$ cat src/rtl/pipelined_addsub.sv
// Pipelined WIDTH-bit adder/subtractor: one CW-bit chunk per stage, carry chained
// between stages, valid/ready handshake with global stall, ARM-style N/Z/C/V flags.
module pipelined_addsub #(
    parameter int WIDTH  = 64,
    parameter int STAGES = 4
) (
    input  logic             clk,
    input  logic             reset_n,
    input  logic             in_valid,
    output logic             in_ready,
    input  logic [WIDTH-1:0] A,
    input  logic [WIDTH-1:0] B,
    input  logic             sub,
    output logic             out_valid,
    input  logic             out_ready,
    output logic [WIDTH-1:0] result,
    output logic             flag_n,
    output logic             flag_z,
    output logic             flag_c,
    output logic             flag_v
);
    localparam int CW = WIDTH / STAGES;

    logic valid_q [STAGES];
    logic carry_q [STAGES];
    logic stall;

    assign stall     = valid_q[STAGES-1] & ~out_ready;
    assign in_ready  = ~stall;
    assign out_valid = valid_q[STAGES-1];

    for (genvar gi = 0; gi < STAGES; gi++) begin : gen_stage
        // Stage gi sees the operand bits from chunk gi upward and the result bits below it.
        localparam int UPW = WIDTH - gi * CW;
        localparam int RW  = gi * CW + CW;

        logic [UPW-1:0] a_i;
        logic [UPW-1:0] b_i;
        logic           c_i;
        logic           v_i;
        logic [CW:0]    chunk_sum;
        logic [RW-1:0]  res_next;
        logic [RW-1:0]  res_reg;
        logic           valid_reg;
        logic           carry_reg;

        if (gi == 0) begin : gen_head
            // Subtraction as A + ~B + 1: sub both inverts B and is the chunk-0 carry-in.
            assign a_i      = A;
            assign b_i      = sub ? ~B : B;
            assign c_i      = sub;
            assign v_i      = in_valid;
            assign res_next = chunk_sum[CW-1:0];
        end else begin : gen_body
            assign a_i      = gen_stage[gi-1].gen_fwd.a_reg;
            assign b_i      = gen_stage[gi-1].gen_fwd.b_reg;
            assign c_i      = carry_q[gi-1];
            assign v_i      = valid_q[gi-1];
            assign res_next = {chunk_sum[CW-1:0], gen_stage[gi-1].res_reg};
        end

        assign chunk_sum = {1'b0, a_i[CW-1:0]} + {1'b0, b_i[CW-1:0]} + {{CW{1'b0}}, c_i};

        // Empty stages still advance, but only a valid op overwrites the data.
        always_ff @(posedge clk or negedge reset_n) begin
            if (!reset_n) begin
                valid_reg <= 1'b0;
                carry_reg <= 1'b0;
                res_reg   <= '0;
            end else if (!stall) begin
                valid_reg <= v_i;
                if (v_i) begin
                    carry_reg <= chunk_sum[CW];
                    res_reg   <= res_next;
                end
            end
        end

        assign valid_q[gi] = valid_reg;
        assign carry_q[gi] = carry_reg;

        if (gi < STAGES - 1) begin : gen_fwd
            logic [UPW-CW-1:0] a_reg;
            logic [UPW-CW-1:0] b_reg;

            always_ff @(posedge clk or negedge reset_n) begin
                if (!reset_n) begin
                    a_reg <= '0;
                    b_reg <= '0;
                end else if (!stall && v_i) begin
                    a_reg <= a_i[UPW-1:CW];
                    b_reg <= b_i[UPW-1:CW];
                end
            end
        end else begin : gen_last
            logic flag_n_reg;
            logic flag_z_reg;
            logic flag_v_reg;
            logic ovf_next;

            // Overflow: operands (with B already inverted) agree in sign, result does not.
            assign ovf_next = (a_i[UPW-1] == b_i[UPW-1]) && (res_next[RW-1] != a_i[UPW-1]);

            always_ff @(posedge clk or negedge reset_n) begin
                if (!reset_n) begin
                    flag_n_reg <= 1'b0;
                    flag_z_reg <= 1'b0;
                    flag_v_reg <= 1'b0;
                end else if (!stall && v_i) begin
                    flag_n_reg <= res_next[RW-1];
                    flag_z_reg <= (res_next == '0);
                    flag_v_reg <= ovf_next;
                end
            end

            assign result = res_reg;
            assign flag_n = flag_n_reg;
            assign flag_z = flag_z_reg;
            assign flag_c = carry_reg;
            assign flag_v = flag_v_reg;
        end
    end
endmodule

$ cat config.mk
export PLATFORM = asap7
export DESIGN_NAME = pipelined_addsub
export DESIGN_NICKNAME = d
export VERILOG_FILES = /design/src/rtl/pipelined_addsub.sv
export SDC_FILE = /design/constraint.sdc
export NUM_CORES = 1
export LEC_CHECK = 0
export ABC_CLOCK_PERIOD_IN_PS = 1335
export BUFFER_PORTS_ARGS = -buffer_cell BUFx2_ASAP7_75t_R
export CAP_MARGIN = 30
export CELL_PAD_IN_SITES_DETAIL_PLACEMENT = 0
export CELL_PAD_IN_SITES_GLOBAL_PLACEMENT = 1
export CORE_MARGIN = 2
export CORE_UTILIZATION = 54
export CORNER = TC
export CTS_CLUSTER_SIZE = 12
export DETAILED_ROUTE_END_ITERATION = 8
export GPL_ROUTABILITY_DRIVEN = 1
export PLACE_DENSITY_LB_ADDON = 0.1
export SETUP_SLACK_MARGIN = 15.0
export SYNTH_ARGS = -nofsm -noshare
export SYNTH_HDL_FRONTEND = slang
export SYNTH_SLANG_ARGS = --single-unit
$ cat constraint.sdc
# times in ps, capacitances in fF
create_clock -name clk -period 1335 [get_ports clk]
set_clock_uncertainty 5 [all_clocks]
set_input_delay 133.5 -clock clk [delete_from_list [all_inputs] [get_ports clk]]
set_output_delay 133.5 -clock clk [all_outputs]
set_load 1 [all_outputs]
==> metrics.cfg, run 1 <==
[status]
outcome=finished clean

[power_and_ir_drop]
netSwitchingPower_uw=604
p_seq_frac=0.380
p_int_uw=1120
p_leak_uw=0.220
p_clk_frac=0.175
swShare=0.350
power_density_nw_per_um2=5230
vdd_drop_max_mv=1.65
combPwrFrac=0.446

[clock_network]
cts_tree=built
hold_buffers=0
clk_latency_ps=92
cts_num_sinks=362
cts.reportedPaths.clkPinSlew_ps=11
cts_setup_buffers=0
cts_resized=0
htree_levels=2
clockBufferDepth=3
numCtsBuffers=36
root_buffer=BUFx8

[detailed_routing]
m2_length_um=2360
wl_um=5620
drc=0
dr_wl_m3_um=2440
dr.pass1.iters=4
viasPerCell=7.18
drtIter0Drc=519
m4_length_um=539
ant_nets=0
vias=18176
wire_per_inst_um=2.22

[critical_path]
rr_worst_depth=12
crit_type=input pin to register
endpoint_kind=register
r2r-start=gen_stage[2].carry_reg
arrival_ps=606
worst_r2r_endpoint=flag_z
crit_required_ps=1396
r2r_slack_ps=849
critical_path.startpoint_type=input pin
critPathMaxFanout=52

[min_path]
hold_class=input pin to async pin

[placed_design]
place.port_buffers=202
hpwl_um=4150
gp_congestion=0.565

[sta]
worst_pin_slew_ps=268
relSlewSlack=0.161
hold_viol_final=0
min_period_over_period=0.408
finalSetupViolations=0
rsz0062_at_grt=no
fin_tns_setup_ps=0
fin_crit_ps=545
final-max-slew-violation-count=0
fmax_mhz=1830

[synth]
syn_area_per_cell_sq_um=0.156
yosysWarnings=1
ys_seq_area_frac=0.476
synth-seq-cells=362
yosysTopAreaCell=DFFASRHQNx1
synth_area_sq_um=288
ys_types=41
yosys-top-cells-area=DFFASRHQNx1, AOI21x1, OA21x2, NAND2x1, XOR2x2
synthCells=1849
synth_top_area_frac=0.476

[final_layout]
syn_to_final_growth_pct=14.4
fillers=2801
ff_latch_area_sq_um=137
multiInputGateArea_sq_um=138
fin_nets=2500
final_cell_mix=DFFASRHQNx1, TIEHIx1, BUFx2
antenna_cells=0
fin_util=0.633
drive_gt1_frac=0.353

[job]
maxCapViolations=0

[global_routing]
grt_overflow=0
grt_pass1_wl_um=8880
grt_pass1_vias=16464
grt_usage=0.0912
grt_max_degree=140

[die]
die_h_um=27.1
dieArea_sq_um=735
initial_core_util=0.553
core_area_sq_um=522
die_x_um=27.1
ios=203
rows=84

## cells in the mapped netlist
| master | number |
|---|---|
| DFFASRHQNx1 | 362 |
| NAND2x1 | 173 |
| OA21x2 | 170 |
| AOI21x1 | 152 |
| INVx1 | 117 |
| AND2x2 | 105 |
| BUFx2 | 104 |
| AND3x1 | 103 |
| AO21x1 | 96 |
| XOR2x2 | 91 |
| XNOR2x2 | 83 |
| NOR2x1 | 75 |
| MAJx2 | 48 |
| OR2x2 | 42 |
| OA211x2 | 16 |
| OR3x1 | 15 |
| AO221x1 | 14 |
| AND4x1 | 13 |
| AO22x1 | 8 |
| AND5x1 | 7 |
| FAx1 | 7 |
| OA22x2 | 7 |
| AO31x2 | 4 |
| AO32x1 | 4 |
| OR4x1 | 4 |
| OR5x1 | 4 |
| AO211x2 | 3 |
| AOI22x1 | 3 |
| OAI21x1 | 3 |
| AOI211x1 | 2 |
| AOI221x1 | 2 |
| OA221x2 | 2 |
| XNOR2x1 | 2 |
| AND3x2 | 1 |
| BUFx3 | 1 |
| BUFx6f | 1 |
| INVx4 | 1 |
| NAND3x1 | 1 |
| NOR3x1 | 1 |
| OA31x2 | 1 |
| TIEHIx1 | 1 |
## worst max path at each step
| stage | startpoint | slack (ps) | end | depth (start not counted) |
|---|---|---|---|---|
| final | sub | 790 | gen_stage[0].res_reg[12] | 11 |
| after floorplan | sub | 719 | gen_stage[0].res_reg[12] | 15 |
| after detailed placement | sub | 686 | gen_stage[0].res_reg[12] | 11 |
| after global routing | sub | 771 | gen_stage[0].res_reg[12] | 11 |
| after CTS | sub | 780 | gen_stage[0].res_reg[12] | 11 |
| after global placement | sub | 693 | gen_stage[0].res_reg[12] | 11 |
## through the flow
stage | setup slack, ps | power, uW | cell area [sq um] | std cells | hold slack [ps]
finish | 790 | 1730 | 330 | 2530 | 41.8
detailed placement | 686 | 1430 | 318 | 2488 | 52.6
global placement | 693 | 1420 | 318 | 2488 | 52.3
floorplan | 719 | 1310 | 304 | 2210 | 50.2
global route | 771 | 1790 | 330 | 2530 | 47.1
CTS | 780 | 1730 | 329 | 2528 | 52.4
## power groups by stage
stage	logic (uW)	registers, uW	clock network (uW)
finish	769	655	301
CTS	770	655	303
detailed placement	769	661	0
global route	811	665	314
global placement	760	658	0
floorplan	677	633	0
## routing by layer
metal  GRT usage  share of wire  up-vias
M4        0.0233          0.096      175
M3         0.158           0.43      971
M2         0.240           0.42    10246
M5        0.0254          0.046        4
M6       0.00475         0.0018        4
M7       0.00524         0.0023        -
M1             -              -     6776
## logic make-up (layout without fill, tap and decap cells)
kind of cell    after synthesis  count (layout)  synth area share
simple gates                544             544             0.168
compound gates              487             487             0.187
flops                       362             362             0.476
buf+inv                     224             376            0.0451
xor+xnor                    176             176            0.0980
fa+ha+maj                    55              55            0.0268
other cells                   1             362          0.000152
## worst max-delay path, stage by stage
cell and delay, ps:
BUFx3 47, BUFx3 79, INVx4 57, OR3x1 43, AND5x1 31, AO221x1 40
AO32x1 43, AO32x1 39, AO31x2 25, XOR2x2 34, AO21x1 18
## final cells by class
cell class | instances | share of cell area
Tie cell | 362 | 0.0480
Inverter | 118 | 0.0159
Timing Repair Buffer | 218 | 0.0520
Sequential cell | 362 | 0.416
Clock inverter | 3 | 0.00133
Tap cell | 168 | 0.0148
Multi-Input combinational cell | 1262 | 0.418
Clock buffer | 37 | 0.0338
Power figures use the tool's default switching activity.
==> inputs of run 2 (changes only) <==
--- a/config.mk
+++ b/config.mk
@@ -5,13 +5,14 @@
 export SDC_FILE = /design/constraint.sdc
 export NUM_CORES = 1
 export LEC_CHECK = 0
-export ABC_CLOCK_PERIOD_IN_PS = 1335
+export ABC_AREA = 1
+export ABC_CLOCK_PERIOD_IN_PS = 450
 export BUFFER_PORTS_ARGS = -buffer_cell BUFx2_ASAP7_75t_R
 export CAP_MARGIN = 30
 export CELL_PAD_IN_SITES_DETAIL_PLACEMENT = 0
 export CELL_PAD_IN_SITES_GLOBAL_PLACEMENT = 1
 export CORE_MARGIN = 2
-export CORE_UTILIZATION = 54
+export CORE_UTILIZATION = 44
 export CORNER = TC
 export CTS_CLUSTER_SIZE = 12
 export DETAILED_ROUTE_END_ITERATION = 8
==> constraint.sdc (replaced) <==
# times in ps, capacitances in fF
create_clock -name clk -period 450 [get_ports clk]
set_clock_uncertainty 5 [all_clocks]
set_input_delay 45 -clock clk [delete_from_list [all_inputs] [get_ports clk]]
set_output_delay 45 -clock clk [all_outputs]
set_load 1 [all_outputs]
==> metrics.cfg, run 2 <==
[status]
outcome=finished with violations
violations=max-slew violations

[die]
die_x_um=29.4
die_h_um=29.4
rows=93
core_area_sq_um=637
dieArea_sq_um=866
initial_core_util=0.447
ios=203

[detailed_routing]
wire_per_inst_um=1.92
wl_um=5570
drtIter0Drc=476
drc=0
dr.pass1.iters=4
viasPerCell=6.29
ant_nets=0
vias=18215

[global_routing]
grt_pass1_vias=17065
grt_pass1_wl_um=8860
grt_overflow=0
grt_max_degree=128
grt_usage=0.0769

[critical_path]
critPathMaxStageDelay_ps=63
slowest_stage=DFFASRHQNx1
path_cells=NOR2x1 -> BUFx3 -> INVx1 -> BUFx3 -> BUFx2
crit_type=register to primary output
cp_num_buf_inv=4
crit_required_ps=400
crit_family=buffers and inverters
crit_top_cell=BUFx3
critPathMaxFanout=33
arrival_ps=356
endpoint_kind=primary output
critical_path.startpoint_type=register

[placed_design]
gp_congestion=0.550
place.port_buffers=202
hpwl_um=4140

[synth]
synth_top_area_frac=0.482
yosysMostFrequentCell=DFFASRHQNx1
ys_types=38
yosys-top-cells-area=DFFASRHQNx1, NOR2x1, AO21x1, XOR2x2, OAI21x1
synth_area_sq_um=285
yosysTopAreaCell=DFFASRHQNx1
ys_seq_area_frac=0.482
ys.flop_type=DFFASRHQNx1
yosysWarnings=1
synth-seq-cells=362
async_reset_ff_frac=1.00
synthCells=1947
syn_area_per_cell_sq_um=0.146
synth_common_cells=DFFASRHQNx1, NOR2x1, AO21x1

[clock_network]
clockBufferDepth=3
clk_latency_ps=90
numCtsBuffers=36
hold_buffers=172
cts_setup_buffers=0
cts_resized=0
htree_levels=2
cts_tree=built
cts_num_sinks=362
cts.reportedPaths.clkPinSlew_ps=12
root_buffer=BUFx8

[power_and_ir_drop]
netSwitchingPower_uw=1860
p_leak_uw=0.217
swShare=0.381
combPwrFrac=0.456
p_int_uw=3020
vdd_drop_max_mv=3.97
p_seq_frac=0.363
power_density_nw_per_um2=14300
p_clk_frac=0.180

[sta]
final-max-slew-violation-count=28
finalSetupViolations=0
relSlewSlack=-0.0263
worst_pin_slew_ps=328
min_period_over_period=0.902
fin_crit_ps=406
fmax_mhz=2460
rsz0062_at_grt=no
fin_tns_setup_ps=0
hold-worst-slack_ps=5.60
hold_viol_final=0

[final_layout]
fin_util=0.538
drive_gt1_frac=0.251
antenna_cells=0
syn_to_final_growth_pct=20.4
mostFrequentLayoutCell=BUFx2
final_cell_mix=BUFx2, DFFASRHQNx1, TIEHIx1
fin_nets=2802

[min_path]
hold_class=input pin to async pin

[job]
maxCapViolations=0

## run 2: changes by cell type after synthesis, sizes merged, moves of 71 or more
| cell | change |
|---|---|
| NOR2 | +282 |
| INV | +101 |
| AOI21 | -104 |
| OA21 | -140 |
| NAND2 | -71 |
| AO21 | +239 |
| AND3 | -95 |
| OAI21 | +106 |
## run 2: stage by stage
step	setup WS (ps)	std cells	total power, uW	cell area (sq um)
floorplan	83.9	2308	3650	300
global placement	65.5	2683	3980	319
detailed placement	62.8	2683	4000	319
CTS	43.2	2893	4930	342
global route	32.6	2895	5090	343
finish	44.1	2895	4890	343
## run 2: kinds of logic after synthesis
family          count (synthesis)  share of synthesized area
fa+ha+maj                       9                    0.00594
buf+inv                       307                     0.0575
flops                         362                      0.482
compound gates                535                      0.185
other cells                     1                   0.000154
simple gates                  583                      0.184
xor+xnor                      150                     0.0852
## run 2: final timing paths
path	slack, ps	startpoint	cells after the start	to
max in group asynchronous	318	reset_n	4	gen_stage[0].gen_fwd.a_reg[6]
min in group clk	6	A[25]	4	gen_stage[0].gen_fwd.a_reg[9]
worst max register to register	61	gen_stage[2].carry_reg	15	flag_z
worst max-delay path	44	out_valid	5	in_ready
worst min-delay path	6	reset_n	4	gen_stage[0].gen_fwd.b_reg[41]
worst min register to register	45	gen_stage[0].gen_fwd.a_reg[32]	1	gen_stage[1].gen_fwd.a_reg[16]
## run 2: worst min-delay path: stages
cell and delay [ps]:
BUFx2 13, BUFx2 16, BUFx8 23, BUFx6f 34
## run 2: power by group through the flow
stage               sequential [uW]  clock [uW]  combinational, uW
finish                         1780         881               2230
global route                   1810         924               2360
CTS                            1780         894               2250
detailed placement             1800           0               2210
global placement               1790           0               2190
floorplan                      1740           0               1910
## run 2: final cells by class
type | count | area [sq um]
tie | 362 | 15.8
sequential | 362 | 137
clock buffer | 37 | 11.1
fill | 3482 | 295
timing repair buffer | 404 | 30.8
multi-input combinational | 1277 | 131
tap | 233 | 6.79
clock inverter | 1 | 0.146
inverter | 219 | 9.68
## run 2: metal layers
layer,track usage,up-vias,wire length [um]
M7,0,-,0
M6,0,0,0
M5,0.0227,0,252
M4,0.0195,179,349
M3,0.154,607,2700
M2,0.180,10216,2260
M1,-,7213,-
==> inputs of run 3 (changes only) <==
--- a/config.mk
+++ b/config.mk
@@ -9,14 +9,15 @@
 export ABC_CLOCK_PERIOD_IN_PS = 450
 export BUFFER_PORTS_ARGS = -buffer_cell BUFx2_ASAP7_75t_R
 export CAP_MARGIN = 30
-export CELL_PAD_IN_SITES_DETAIL_PLACEMENT = 0
-export CELL_PAD_IN_SITES_GLOBAL_PLACEMENT = 1
+export CELL_PAD_IN_SITES_DETAIL_PLACEMENT = 2
+export CELL_PAD_IN_SITES_GLOBAL_PLACEMENT = 2
 export CORE_MARGIN = 2
-export CORE_UTILIZATION = 44
+export CORE_UTILIZATION = 37
 export CORNER = TC
 export CTS_CLUSTER_SIZE = 12
 export DETAILED_ROUTE_END_ITERATION = 8
 export GPL_ROUTABILITY_DRIVEN = 1
+export HOLD_SLACK_MARGIN = 12.0
 export PLACE_DENSITY_LB_ADDON = 0.1
 export SETUP_SLACK_MARGIN = 15.0
 export SYNTH_ARGS = -nofsm -noshare
==> metrics.cfg, run 3 (synthesis gave the netlist of run 2 again) <==
[final_layout]
multiInputGateArea_sq_um=131
fin_nets=2884
ff_latch_area_sq_um=137
mostFrequentLayoutCell=BUFx2
drive_gt1_frac=0.273
fillers=4937
antenna_cells=0
final_cell_mix=BUFx2, DFFASRHQNx1, TIEHIx1
syn_to_final_growth_pct=22.8

[power_and_ir_drop]
power_density_nw_per_um2=14200
p_leak_uw=0.223
vdd_drop_max_mv=4.08
swShare=0.384
p_clk_frac=0.178
combPwrFrac=0.462
p_seq_frac=0.360
p_int_uw=3050
netSwitchingPower_uw=1910

[clock_network]
cts_num_sinks=362
numCtsBuffers=36
clockBufferDepth=3
hold_buffers=258
cts_tree=built
clk_latency_ps=92
cts_resized=0
htree_levels=2
cts_setup_buffers=0
cts.reportedPaths.clkPinSlew_ps=12
root_buffer=BUFx8

[die]
rows=102
ios=203
initial_core_util=0.374
die_h_um=31.7
core_area_sq_um=761
die_x_um=31.7
dieArea_sq_um=1010

[global_routing]
grt_usage=0.0786
grt_pass1_wl_um=10400
grt_overflow=0
grt_pass1_vias=19454
grt_max_degree=116

[detailed_routing]
wire_per_inst_um=2.18
wl_um=6540
ant_nets=0
vias=18773
drtIter0Drc=476
dr.pass1.iters=3
drc=0
viasPerCell=6.26

[min_path]
hold_class=input pin to register
hold_end=gen_stage[0].res_reg[1]
holdPathStages=4
worstHoldStart=A[1]

[critical_path]
crit_type=register to primary output
rr_worst_depth=15
critPathMaxStageDelay_ps=62
endpoint_kind=primary output
r2r_slack_ps=61
crit_required_ps=400
path_cells=NOR2x1 -> INVx1 -> BUFx3 -> BUFx2
critical_path.startpoint_type=register
critPathMaxFanout=31
worst_r2r_endpoint=flag_z
arrival_ps=341
slowest_stage=DFFASRHQNx1
r2r-start=gen_stage[2].carry_reg
cp_num_buf_inv=3
crit_family=buffers and inverters

[status]
outcome=finished clean

[sta]
rsz0062_at_grt=no
hold-worst-slack_ps=17.5
relSlewSlack=0.151
fmax_mhz=2560
fin_crit_ps=391
worst_pin_slew_ps=272
min_period_over_period=0.870
fin_tns_setup_ps=0
finalSetupViolations=0
hold_viol_final=0
final-max-slew-violation-count=0

[placed_design]
gp_congestion=0.546
hpwl_um=4680
place.port_buffers=202

[job]
maxCapViolations=0

==> run 3: changes by cell type in the layout (fill, tap and decap cells not counted), sizes merged <==
cell and delta:
BUF +82
==> run 3: power by group through the flow <==
stage                     combinational (uW)  sequential, uW  clock (uW)
after floorplan                         1910            1740           0
after global placement                  2210            1800           0
after detailed placement                2240            1810           0
after CTS                               2310            1790         903
after global routing                    2440            1820         934
final                                   2290            1790         883
==> run 3: through the flow <==
stage,instance area (sq um),utilization,std cells,power [uW],setup WS (ps)
after CTS,349,0.459,2998,5010,50.8
after detailed placement,319,0.419,2702,4050,59.0
after global placement,319,0.419,2702,4010,64.7
after global routing,349,0.459,3000,5190,38.0
final,349,0.459,3000,4960,58.6
after floorplan,300,-,2308,3650,83.9
==> run 3: routing by layer <==
metal  part of all wire  routed length [um]  track usage  vias up
M3                 0.51                3370        0.171      542
M2                 0.39                2580        0.173    10669
M7                    0                   0            0        -
M6                    0                   0            0        0
M1                    -                   -            -     7376
M4                0.055                 359       0.0200      182
M5                0.037                 239       0.0180        4
==> run 3: worst max-delay path by stage <==
stage                                       from  endpoint  slack (ps)  depth (start not counted)
final                                  out_valid  in_ready          59                          4
after global routing                   out_valid  in_ready          38                          4
after CTS                              out_valid  in_ready          51                          4
after detailed placement  gen_stage[2].carry_reg    flag_z          59                         15
after global placement    gen_stage[2].carry_reg    flag_z          65                         15
after floorplan           gen_stage[2].carry_reg    flag_z          84                         15
==> run 3: worst register-to-register path: stages (launching register included) <==
cell and delay (ps):
DFFASRHQNx1 62, INVx1 18, FAx1 24, INVx1 24, FAx1 26, INVx1 26
NAND3x1 22, AO21x1 31, NOR2x1 17, INVx1 15, NAND2x1 11, XNOR2x2 33
OAI21x1 13, NOR2x1 16, NAND3x1 12, OAI21x1 13
==> run 3: cell type report <==
class / instances / share of cell area
Sequential cell: 362 / 0.393
Clock buffer: 37 / 0.0319
Tap cell: 256 / 0.0214
Timing Repair Buffer: 486 / 0.106
Tie cell: 362 / 0.0453
Clock inverter: 1 / 0.000417
Multi-Input combinational cell: 1277 / 0.375
Inverter: 219 / 0.0277
